`src/rtl/sdwr_pkg.sv`:
```
// sdwr_pkg: shared states, protocol constants and CRC16 helper for the SD block writer
package sdwr_pkg;
  typedef enum logic [3:0] {
    S_IDLE, S_CMD, S_R1, S_TOKEN, S_DATA, S_CRC, S_DRESP, S_BUSYW, S_END, S_ERR
  } state_t;
  localparam logic [7:0] CMD24 = 8'h58;
  localparam logic [7:0] START_TOKEN = 8'hFE;
  localparam logic [4:0] DATA_ACCEPTED = 5'h05;
  localparam logic [1:0] ERR_NONE = 2'd0;
  localparam logic [1:0] ERR_R1 = 2'd1;
  localparam logic [1:0] ERR_DRESP = 2'd2;
  localparam logic [1:0] ERR_BUSY = 2'd3;
  localparam logic [15:0] CRC16_POLY = 16'h1021;
  function automatic logic [15:0] crc16_byte(input logic [15:0] crc, input logic [7:0] b);
    logic [15:0] c;
    c = crc ^ {b, 8'h00};
    for (int i = 0; i < 8; i++) c = c[15] ? ((c << 1) ^ CRC16_POLY) : (c << 1);
    return c;
  endfunction
endpackage

```
`src/rtl/sdwr_spi_byte.sv`:
```
// sdwr_spi_byte: mode-0 SPI byte shifter; last flags the cycle before the final falling edge
module sdwr_spi_byte #(
  parameter int CLK_DIV = 2
) (
  input  logic       clk,
  input  logic       rst,
  input  logic       start,
  input  logic [7:0] tx,
  input  logic       DO,
  output logic       sclk,
  output logic       di,
  output logic [7:0] rx,
  output logic       last
);
  localparam int DW = CLK_DIV > 1 ? $clog2(CLK_DIV) : 1;
  logic [DW-1:0] div;
  logic [2:0] bitc;
  logic [7:0] sh;
  logic busy, tick;
  assign tick = busy && div == DW'(CLK_DIV - 1);
  assign last = tick && sclk && bitc == 3'd7;
  always_ff @(posedge clk) begin
    if (rst) begin
      busy <= 1'b0;
      sclk <= 1'b0;
      di <= 1'b1;
      div <= '0;
      bitc <= '0;
      sh <= '1;
      rx <= '1;
    end else if (start) begin
      busy <= 1'b1;
      sclk <= 1'b0;
      di <= tx[7];
      sh <= {tx[6:0], 1'b1};
      div <= '0;
      bitc <= '0;
    end else if (busy) begin
      div <= tick ? '0 : div + 1'b1;
      if (tick) begin
        sclk <= !sclk;
        if (!sclk) rx <= {rx[6:0], DO};
        else begin
          bitc <= bitc + 3'd1;
          di <= sh[7];
          sh <= {sh[6:0], 1'b1};
          if (bitc == 3'd7) busy <= 1'b0;
        end
      end
    end
  end
endmodule

```
`src/rtl/sdwr_block_writer.sv`:
```
// sdwr_block_writer: SPI-mode CMD24 single-block writer; define SDWR_CRC16_EN to send a real CRC16
module sdwr_block_writer import sdwr_pkg::*; #(
  parameter int CLK_DIV = 2,
  parameter int R1_POLL = 8,
  parameter int BUSY_TIMEOUT = 65535
) (
  input  logic        CLK,
  input  logic        RST,
  input  logic        START,
  input  logic [31:0] ADDR,
  output logic        DATA_RD,
  input  logic        DATA_VALID,
  input  logic [7:0]  DATA_IN,
  output logic        BUSY,
  output logic        DONE,
  output logic        ERR,
  output logic [1:0]  ERR_CODE,
  input  logic        DO,
  output logic        CS,
  output logic        DI,
  output logic        SCLK
);
  localparam logic [9:0] R1P = 10'(R1_POLL - 1);
  localparam logic [16:0] BT = 17'(BUSY_TIMEOUT);
  state_t state, state_nx;
  logic [9:0] cnt, cnt_nx;
  logic [16:0] bcnt, bcnt_nx;
  logic [47:0] cmd_sr;
  logic [7:0] tx, rx, crc_hi, crc_lo;
  logic [1:0] code_nx;
  logic wait_d, wait_nx, cs_nx, busy_nx, rd_nx, done_nx, err_nx, go, shift, last, accept;
  assign accept = state == S_DATA && wait_d && DATA_VALID;
  sdwr_spi_byte #(.CLK_DIV(CLK_DIV)) u_spi (
    .clk(CLK), .rst(RST), .start(go), .tx(tx), .DO(DO),
    .sclk(SCLK), .di(DI), .rx(rx), .last(last)
  );
`ifdef SDWR_CRC16_EN
  logic [15:0] crc;
  always_ff @(posedge CLK)
    if (RST || state == S_TOKEN) crc <= '0;
    else if (accept) crc <= crc16_byte(crc, DATA_IN);
  assign crc_hi = crc[15:8];
  assign crc_lo = crc[7:0];
`else
  assign crc_hi = 8'hFF;
  assign crc_lo = 8'hFF;
`endif
  always_comb begin
    state_nx = state;
    cnt_nx = cnt;
    bcnt_nx = bcnt;
    wait_nx = wait_d;
    cs_nx = CS;
    busy_nx = BUSY;
    code_nx = ERR_CODE;
    rd_nx = 1'b0;
    done_nx = 1'b0;
    err_nx = 1'b0;
    go = 1'b0;
    shift = 1'b0;
    tx = 8'hFF;
    case (state)
      S_IDLE: if (START) begin
        state_nx = S_CMD; cnt_nx = '0; cs_nx = 1'b0; busy_nx = 1'b1; code_nx = ERR_NONE; go = 1'b1;
      end
      S_CMD: if (last) begin
        go = 1'b1;
        if (cnt == 10'd6) begin state_nx = S_R1; cnt_nx = '0; end
        else begin tx = cmd_sr[47:40]; shift = 1'b1; cnt_nx = cnt + 10'd1; end
      end
      S_R1: if (last) begin
        go = 1'b1;
        cnt_nx = cnt + 10'd1;
        if (rx == 8'h00) begin state_nx = S_TOKEN; cnt_nx = '0; end
        else if (rx != 8'hFF || cnt == R1P) begin state_nx = S_ERR; cs_nx = 1'b1; code_nx = ERR_R1; end
      end
      S_TOKEN: if (last) begin
        if (cnt == 10'd0) begin go = 1'b1; tx = START_TOKEN; cnt_nx = 10'd1; end
        else begin state_nx = S_DATA; cnt_nx = '0; rd_nx = 1'b1; wait_nx = 1'b1; end
      end
      S_DATA: begin
        if (accept) begin go = 1'b1; tx = DATA_IN; wait_nx = 1'b0; end
        if (last) begin
          cnt_nx = cnt + 10'd1;
          if (cnt == 10'd511) begin state_nx = S_CRC; go = 1'b1; tx = crc_hi; end
          else begin rd_nx = 1'b1; wait_nx = 1'b1; end
        end
      end
      S_CRC: if (last) begin
        go = 1'b1;
        if (cnt == 10'd0) begin tx = crc_lo; cnt_nx = 10'd1; end
        else begin state_nx = S_DRESP; cnt_nx = '0; end
      end
      S_DRESP: if (last) begin
        go = 1'b1;
        cnt_nx = cnt + 10'd1;
        if (rx[4:0] == DATA_ACCEPTED) begin state_nx = S_BUSYW; bcnt_nx = '0; end
        else if (rx != 8'hFF || cnt == R1P) begin state_nx = S_ERR; cs_nx = 1'b1; code_nx = ERR_DRESP; end
      end
      S_BUSYW: if (last) begin
        go = 1'b1;
        if (rx == 8'hFF) begin state_nx = S_END; cs_nx = 1'b1; end
        else if (bcnt == BT) begin state_nx = S_ERR; cs_nx = 1'b1; code_nx = ERR_BUSY; end
        else bcnt_nx = bcnt + 17'd1;
      end
      S_END: if (last) begin state_nx = S_IDLE; done_nx = 1'b1; busy_nx = 1'b0; end
      S_ERR: if (last) begin state_nx = S_IDLE; err_nx = 1'b1; busy_nx = 1'b0; end
      default: state_nx = S_IDLE;
    endcase
  end
  always_ff @(posedge CLK) begin
    if (RST) begin
      state <= S_IDLE;
      cnt <= '0;
      bcnt <= '0;
      wait_d <= 1'b0;
      cmd_sr <= '1;
      CS <= 1'b1;
      BUSY <= 1'b0;
      DONE <= 1'b0;
      ERR <= 1'b0;
      ERR_CODE <= ERR_NONE;
      DATA_RD <= 1'b0;
    end else begin
      state <= state_nx;
      cnt <= cnt_nx;
      bcnt <= bcnt_nx;
      wait_d <= wait_nx;
      cmd_sr <= (state == S_IDLE && START) ? {CMD24, ADDR, 8'hFF} : shift ? {cmd_sr[39:0], 8'hFF} : cmd_sr;
      CS <= cs_nx;
      BUSY <= busy_nx;
      DONE <= done_nx;
      ERR <= err_nx;
      ERR_CODE <= code_nx;
      DATA_RD <= rd_nx;
    end
  end
endmodule

```
`config.mk`:
```
export PLATFORM = asap7
export DESIGN_NAME = sdwr_block_writer
export DESIGN_NICKNAME = d
export VERILOG_FILES = /design/src/rtl/sdwr_pkg.sv /design/src/rtl/sdwr_spi_byte.sv /design/src/rtl/sdwr_block_writer.sv
export SDC_FILE = /design/constraint.sdc
export NUM_CORES = 1
export LEC_CHECK = 0
export BUFFER_PORTS_ARGS = -buffer_cell BUFx2_ASAP7_75t_R
export CAP_MARGIN = 20
export CORE_MARGIN = 2.5
export CORE_UTILIZATION = 55
export CORNER = WC
export CTS_BUF_LIST = BUFx4_ASAP7_75t_R
export DETAILED_ROUTE_END_ITERATION = 8
export PLACE_DENSITY = 0.75
export SLEW_MARGIN = 20
export SYNTH_ARGS = -nofsm -noshare
export SYNTH_HDL_FRONTEND = slang
export SYNTH_SLANG_ARGS = --single-unit
```
`constraint.sdc`:
```
# times in ps, capacitances in fF
create_clock -name CLK -period 910 [get_ports CLK]
set_input_delay 45.5 -clock CLK [delete_from_list [all_inputs] [get_ports CLK]]
set_output_delay 45.5 -clock CLK [all_outputs]
set_load 3 [all_outputs]
```
==> key figures, run 1 <==
Run status
  – Run status: completed

Setup path
  – Largest driver fanout on the critical path: 16
  – WP data required: 986 ps
  – CP Capture Type: flop
  – Critical Path AT: 755 ps
  – Worst Setup Path Type: flop to flop
  – Setup crit start kind: flop

Route
  – Number of DRC markers after the initial detailed-route iteration: 149
  – Residual DRC count: 0
  – Final WL: 1.65 mm
  – M4 WL: 175 µm
  – Post-DRT Antenna Nets: 0
  – Vias per Instance: ~7.7
  – Total routed wire length on the M2 layer: 601 µm
  – Via count: 6,218
  – M3 WL post-DR: slightly above 800 µm
  – Pre-antenna DRT Iters: 4
  – Routed len/inst: roughly 2.0 µm

Power
  – Power Dens Cells: 3760 mW/mm²
  – P_leak: 1.03 µW
  – Worst VDD drop: about 1300 µV

Placed design
  – Placed wire-length estimate: about 1.2 mm
  – Number of input and output port buffers inserted: 53
  – Final estimated routing congestion in global placement: 0.549
  – Worst slack at placement: 248 ps

Clock network
  – CTS tree: built
  – Clock insertion delay at the later pin of the skew report: 103 ps
  – Total setup buffers inserted after CTS: 0
  – Inserted Clock Buffers: 9
  – Max clock buf depth: 2
  – Max H-tree Level: 3
  – # resized after CTS: 0
  – Clock Root Buffer: BUFx4
  – Reg clk slew, reported paths: about 50 ps
  – Clock net sink count: a little over 100
  – CTS hold repair buffers: 28

Synthesis
  – Synthesized area per cell: 0.121 µm²
  – Synthesized instance count: 676
  – Share of synthesized area occupied by flip-flops and latches: 0.360
  – Synthesized Nets: 721
  – Number of unique standard cell types used by synthesis: 31
  – Count of synthesis-stage warnings from yosys: 1
  – Register bit count reported by yosys: 101
  – Synth Cell Area: 81.8 µm²

Layout
  – Area used by sequential logic in the layout: between 20 and 30 µm²
  – Final nets: 764
  – Most common library cell in the layout ignoring fill and taps: DFFHQNx1
  – Area growth from synthesis to layout: 9.13%
  – Fillers: 739
  – Multi-input logic area: 44.4 µm²
  – Antenna diode count: 0
  – Highest-count cells in the layout ignoring fill and taps: DFFHQNx1 (101), BUFx2 (90), INVx1 (80), AO21x1 (67), NAND2x1 (48)
  – Share of cells above drive strength 1: 0.269

Floorplanning
  – Placeable core region: 144 µm²
  – Die height: 17.2 µm
  – Die W: 17.2 µm
  – Starting density of the core: 0.567
  – Placement Rows: 44
  – DIE AREA: 296 µm²
  – I/O pin total: 54

GRT
  – Overall Global Routing Usage: 0.0659
  – First-pass GRT wire length: 2.65 mm
  – Aggregate global routing overflow: 0
  – Pin count of the biggest net entering global routing: 38
  – Vias in the first global route: 5,596

STA
  – Final Hold Viols: 0
  – Slew @ Worst Pin: roughly 220 ps
  – Min cycle time layout: 678 ps
  – Number of endpoints failing setup at the final stage: 0
  – Setup TNS: 0 ps
  – Relative slew margins: 0.319
  – Fmax achieved: 1.47 GHz
  – Crit share post-route: 0.745
  – Slew Viols, Final: 0
  – Worst clock skew: slightly below 9 ps
  – Setup repair after global routing missed its margin: false
  – Final worst slack: 232 ps

Flow run
  – Count of maximum capacitance violations: 0

Worst hold path
  – Worst min-delay path class: input port to flop
[Yosys cell counts, drive strengths merged]
cell    instances  area share
DFFHQN        101        0.36
INV            81       0.043
AO21           69       0.074
BUF            58       0.054
NAND2          48       0.051
AND3           46       0.049
OA21           39       0.049
OR3            38       0.041
NOR2           30       0.032
AO221          26       0.046
AND2           18       0.019
AOI21          17       0.024
OR4            17       0.021
OA211          13       0.019
OR5            13       0.019
AND4           10       0.012
AO32            8       0.011
OAI21           8       0.011
OR2             8      0.0086
AND5            6      0.0086
NAND3           6       0.012
XOR2            5      0.0098
AOI211          3      0.0064
AOI221          3      0.0075
NOR3            3      0.0059
OA22            1      0.0018
OA31            1      0.0027
[sequential cells by signal, indices dropped and copies added (netlist names), 2 cells and up]
name        count
u_spi.bitc      3
u_spi.sh        7
cnt            10
bcnt           17
cmd_sr         40
ERR_CODE        2
u_spi.rx        8
state           4
[worst paths after layout]
path          startpoint  slack [ps]  cells after the start          end
max             state[3]         232                      7   cmd_sr[14]
min reg2reg  ERR_CODE[1]          85                      1  ERR_CODE[1]
max reg2reg     state[3]         232                      7   cmd_sr[14]
min             ADDR[26]           4                      3   cmd_sr[34]
[layer usage]
metal  track usage  vias to the layer above  part of all wire
M1               -                     2462                 -
M2           0.144                     3290              0.36
M3           0.133                      417              0.50
M4          0.0231                       47              0.11
M5          0.0171                        2             0.031
M6               0                        0                 0
M7               0                        -                 0
[through the flow]
| step | util | instances | power, µW | hold WS, ps | cell area (µm²) |
|---|---|---|---|---|---|
| after floorplan | - | 676 | 265 | 71.7 | 81.8 |
| after global placement | 0.583 | 764 | 275 | 85.5 | 84.2 |
| after detailed placement | 0.583 | 764 | 276 | 84.7 | 84.2 |
| after CTS | 0.616 | 808 | 335 | 0.546 | 89.0 |
| after global routing | 0.618 | 812 | 346 | 0.737 | 89.2 |
| final | 0.618 | 812 | 335 | 4.20 | 89.2 |
[worst max-delay path: stages (launching register included)]
cell      delay (ps)
DFFHQNx1         162
INVx1             92
OR3x1            124
OR3x1            108
BUFx2             71
AND3x1            36
AO21x1            36
NAND2x1           17
[final cells by class]
cell class / instances / area share
inverter: 81 / 0.0399
multi-input combinational: 436 / 0.497
sequential: 101 / 0.330
tap: 88 / 0.0288
timing repair buffer: 90 / 0.0735
clock buffer: 9 / 0.0103
clock inverter: 7 / 0.0203
[where the power goes]
group / switching (µW) / internal [µW]
Clock: 41.2 / 19.5
Sequential: 15.5 / 132
Combinational: 63.8 / 61.7
[cells by family (layout without fill, tap and decap cells)]
logic type	Yosys count	count (layout)	synth area share
buf+inv	139	187	0.0972
flops	101	101	0.360
compound gates	188	188	0.253
simple gates	243	243	0.280
xor+xnor	5	5	0.00981
(Power assumes the default switching activity.)
==> inputs of run 2 (changes only) <==
PLACE_DENSITY = 0.78   (was 0.75)
clock period = 565 ps   (was 910 ps; I/O delays follow)
==> run 2 against run 1 <==
Worst setup slack lost 210 ps. Sequential share of layout area down 0.56 points. Core utilization increased by 1.1 points. Largest power group unchanged. Register-to-register slack lost 210 ps. Combinational power grew 74%. Non-clock buffer count grew 32.
==> key figures, run 2 (same netlist as run 1, synthesis figures left out) <==
Floorplanning
  – Placement Rows: 44
  – Placeable core region: 144 µm²
  – Die W: 17.2 µm
  – Die height: around 17 µm
  – Starting density of the core: 0.567
  – I/O pin total: 54
  – DIE AREA: between 200 and 300 µm²

Route
  – M4 WL: roughly 170 µm
  – Via count: 6,332
  – Residual DRC count: 0
  – Final WL: 1.66 mm
  – Number of DRC markers after the initial detailed-route iteration: between 150 and 200
  – Total routed wire length on the M2 layer: 617 µm
  – Vias per Instance: 7.50
  – M3 WL post-DR: 810 µm
  – Routed len/inst: just under 2 µm
  – Post-DRT Antenna Nets: 0
  – Pre-antenna DRT Iters: 4

STA
  – Worst hold slack: ~6.9 ps
  – Final Hold Viols: 0
  – Relative slew margins: 0.217
  – Slew Viols, Final: 0
  – Number of endpoints failing setup at the final stage: 0
  – Setup TNS: 0 ps
  – Crit share post-route: 0.957
  – Slew @ Worst Pin: 251 ps
  – Setup repair after global routing missed its margin: false
  – Worst clock skew: 8.62 ps
  – Min cycle time layout: 540 ps
  – Fmax achieved: 1.85 GHz

GRT
  – Pin count of the biggest net entering global routing: 56
  – Aggregate global routing overflow: 0
  – First-pass GRT wire length: 2.68 mm
  – Vias in the first global route: roughly 5,700
  – Overall Global Routing Usage: 0.0667

Setup path
  – WP data required: 644 ps
  – Reg2reg end: bcnt[6]
  – Worst-case reg-to-reg path depth: 6
  – Setup crit start kind: flop
  – CP Capture Type: flop
  – CP Cell Sequence: OR5x1, OR5x1, AOI21x1, BUFx2, AND5x1, OA21x2
  – Most Frequent Cell on Critical Path: OR5x1
  – Reg-to-reg critical path startpoint: u_spi.bitc[0]
  – Worst Setup Path Type: flop to flop
  – Master of the slowest instance on the critical path: OR5x1
  – Critical Path AT: roughly 620 ps
  – Largest driver fanout on the critical path: 8
  – Setup slack, reg-to-reg: roughly 25 ps
  – Stage delay of the slowest cell on the critical path: 113 ps

Worst hold path
  – Hold Crit Start: DATA_VALID
  – End point of the worst hold path: wait_d
  – Worst min-delay path class: input port to flop
  – Cell count of the worst hold path: 4

Layout
  – Most common library cell in the layout ignoring fill and taps: BUFx2
  – Area growth from synthesis to layout: 11.0%
  – Max reg flops: 40
  – Final nets: 796
  – Fillers: between 700 and 800
  – Highest-count cells in the layout ignoring fill and taps: BUFx2 (117), DFFHQNx1 (101), INVx1 (80), AO21x1 (67), NAND2x1 (48)
  – Antenna diode count: 0
  – Registers with the highest flip-flop counts: cmd_sr x40, bcnt x17, cnt x10
  – Area used by sequential logic in the layout: 29.5 µm²
  – Multi-input logic area: 44.4 µm²
  – Share of cells above drive strength 1: 0.300
  – Top reg by flops: cmd_sr

Power
  – P_leak: roughly 1.1 µW
  – Worst VDD drop: between 1500 and 2000 µV
  – Power Dens Cells: 5920 mW/mm²
  – Total power consumption of the routed design: 537 µW

Placed design
  – Number of input and output port buffers inserted: 53
  – Final estimated routing congestion in global placement: 0.541
  – Placed wire-length estimate: 1.19 mm

Clock network
  – # resized after CTS: 0
  – Reg clk slew, reported paths: roughly 46 ps
  – Clock net sink count: 101
  – Clock Root Buffer: BUFx4
  – Inserted Clock Buffers: 9
  – Clock insertion delay at the later pin of the skew report: between 100 and 150 ps
  – Max clock buf depth: 2
  – Total setup buffers inserted after CTS: 0
  – CTS hold repair buffers: 41
  – CTS tree: built
  – Max H-tree Level: 3

Run status
  – Run status: completed

Flow run
  – Count of maximum capacitance violations: 0
==> run 2: cell count changes in the layout (fill, tap and decap cells not counted), sizes merged <==
cell,delta
BUF,+33
CKINVDC,-4
INV,+3
==> run 2: power breakdown <==
group	switching [µW]	internal, µW	total [µW]
clock network	58.3	30.1	88.4
logic	113	105	219
registers	16.4	213	230
total	187	349	537
==> run 2: area by class of cell <==
type / count / area share
Clock inverter: 6 / 0.00867
Inverter: 81 / 0.0392
Sequential cell: 101 / 0.324
Tap cell: 88 / 0.0283
Multi-Input combinational cell: 436 / 0.489
Timing Repair Buffer: 122 / 0.0994
Clock buffer: 10 / 0.0112
==> run 2: worst max path at each step <==
stage                   from        to  cells past startpoint
5_1_grt        u_spi.bitc[0]   bcnt[5]                      6
3_5_place_dp   u_spi.bitc[0]   bcnt[6]                      6
4_1_cts        u_spi.bitc[0]   bcnt[6]                      6
6_report       u_spi.bitc[0]   bcnt[6]                      6
2_1_floorplan     u_spi.busy  state[2]                      8
3_3_place_gp   u_spi.bitc[0]   bcnt[5]                      6
==> run 2: per-stage QoR <==
| stage | setup WS [ps] | area, µm² | utilization | instances |
|---|---|---|---|---|
| final | 24.5 | 90.8 | 0.629 | 844 |
| after global routing | 9.47 | 90.8 | 0.629 | 844 |
| after CTS | 28.3 | 90.8 | 0.629 | 844 |
| after detailed placement | 33.6 | 86.0 | 0.596 | 787 |
| after global placement | 36.6 | 86.0 | 0.596 | 787 |
| after floorplan | 42.6 | 81.8 | - | 676 |
==> run 2: critical path: cells and delay by family, from the launching register on <==
kind / cells / cell delay [ps]
AOI/OAI and AO/OA: 2 / 83
buffers and inverters: 1 / 63
DFF: 1 / 100
and+or+nand+nor: 3 / 272
==> run 2: routing by layer <==
layer,track usage,vias to the layer above,share of wire
M4,0.0174,57,0.099
M2,0.150,3318,0.37
M6,0,0,0
M5,0.0233,0,0.042
M7,0,-,0
M3,0.132,431,0.49
M1,-,2526,-
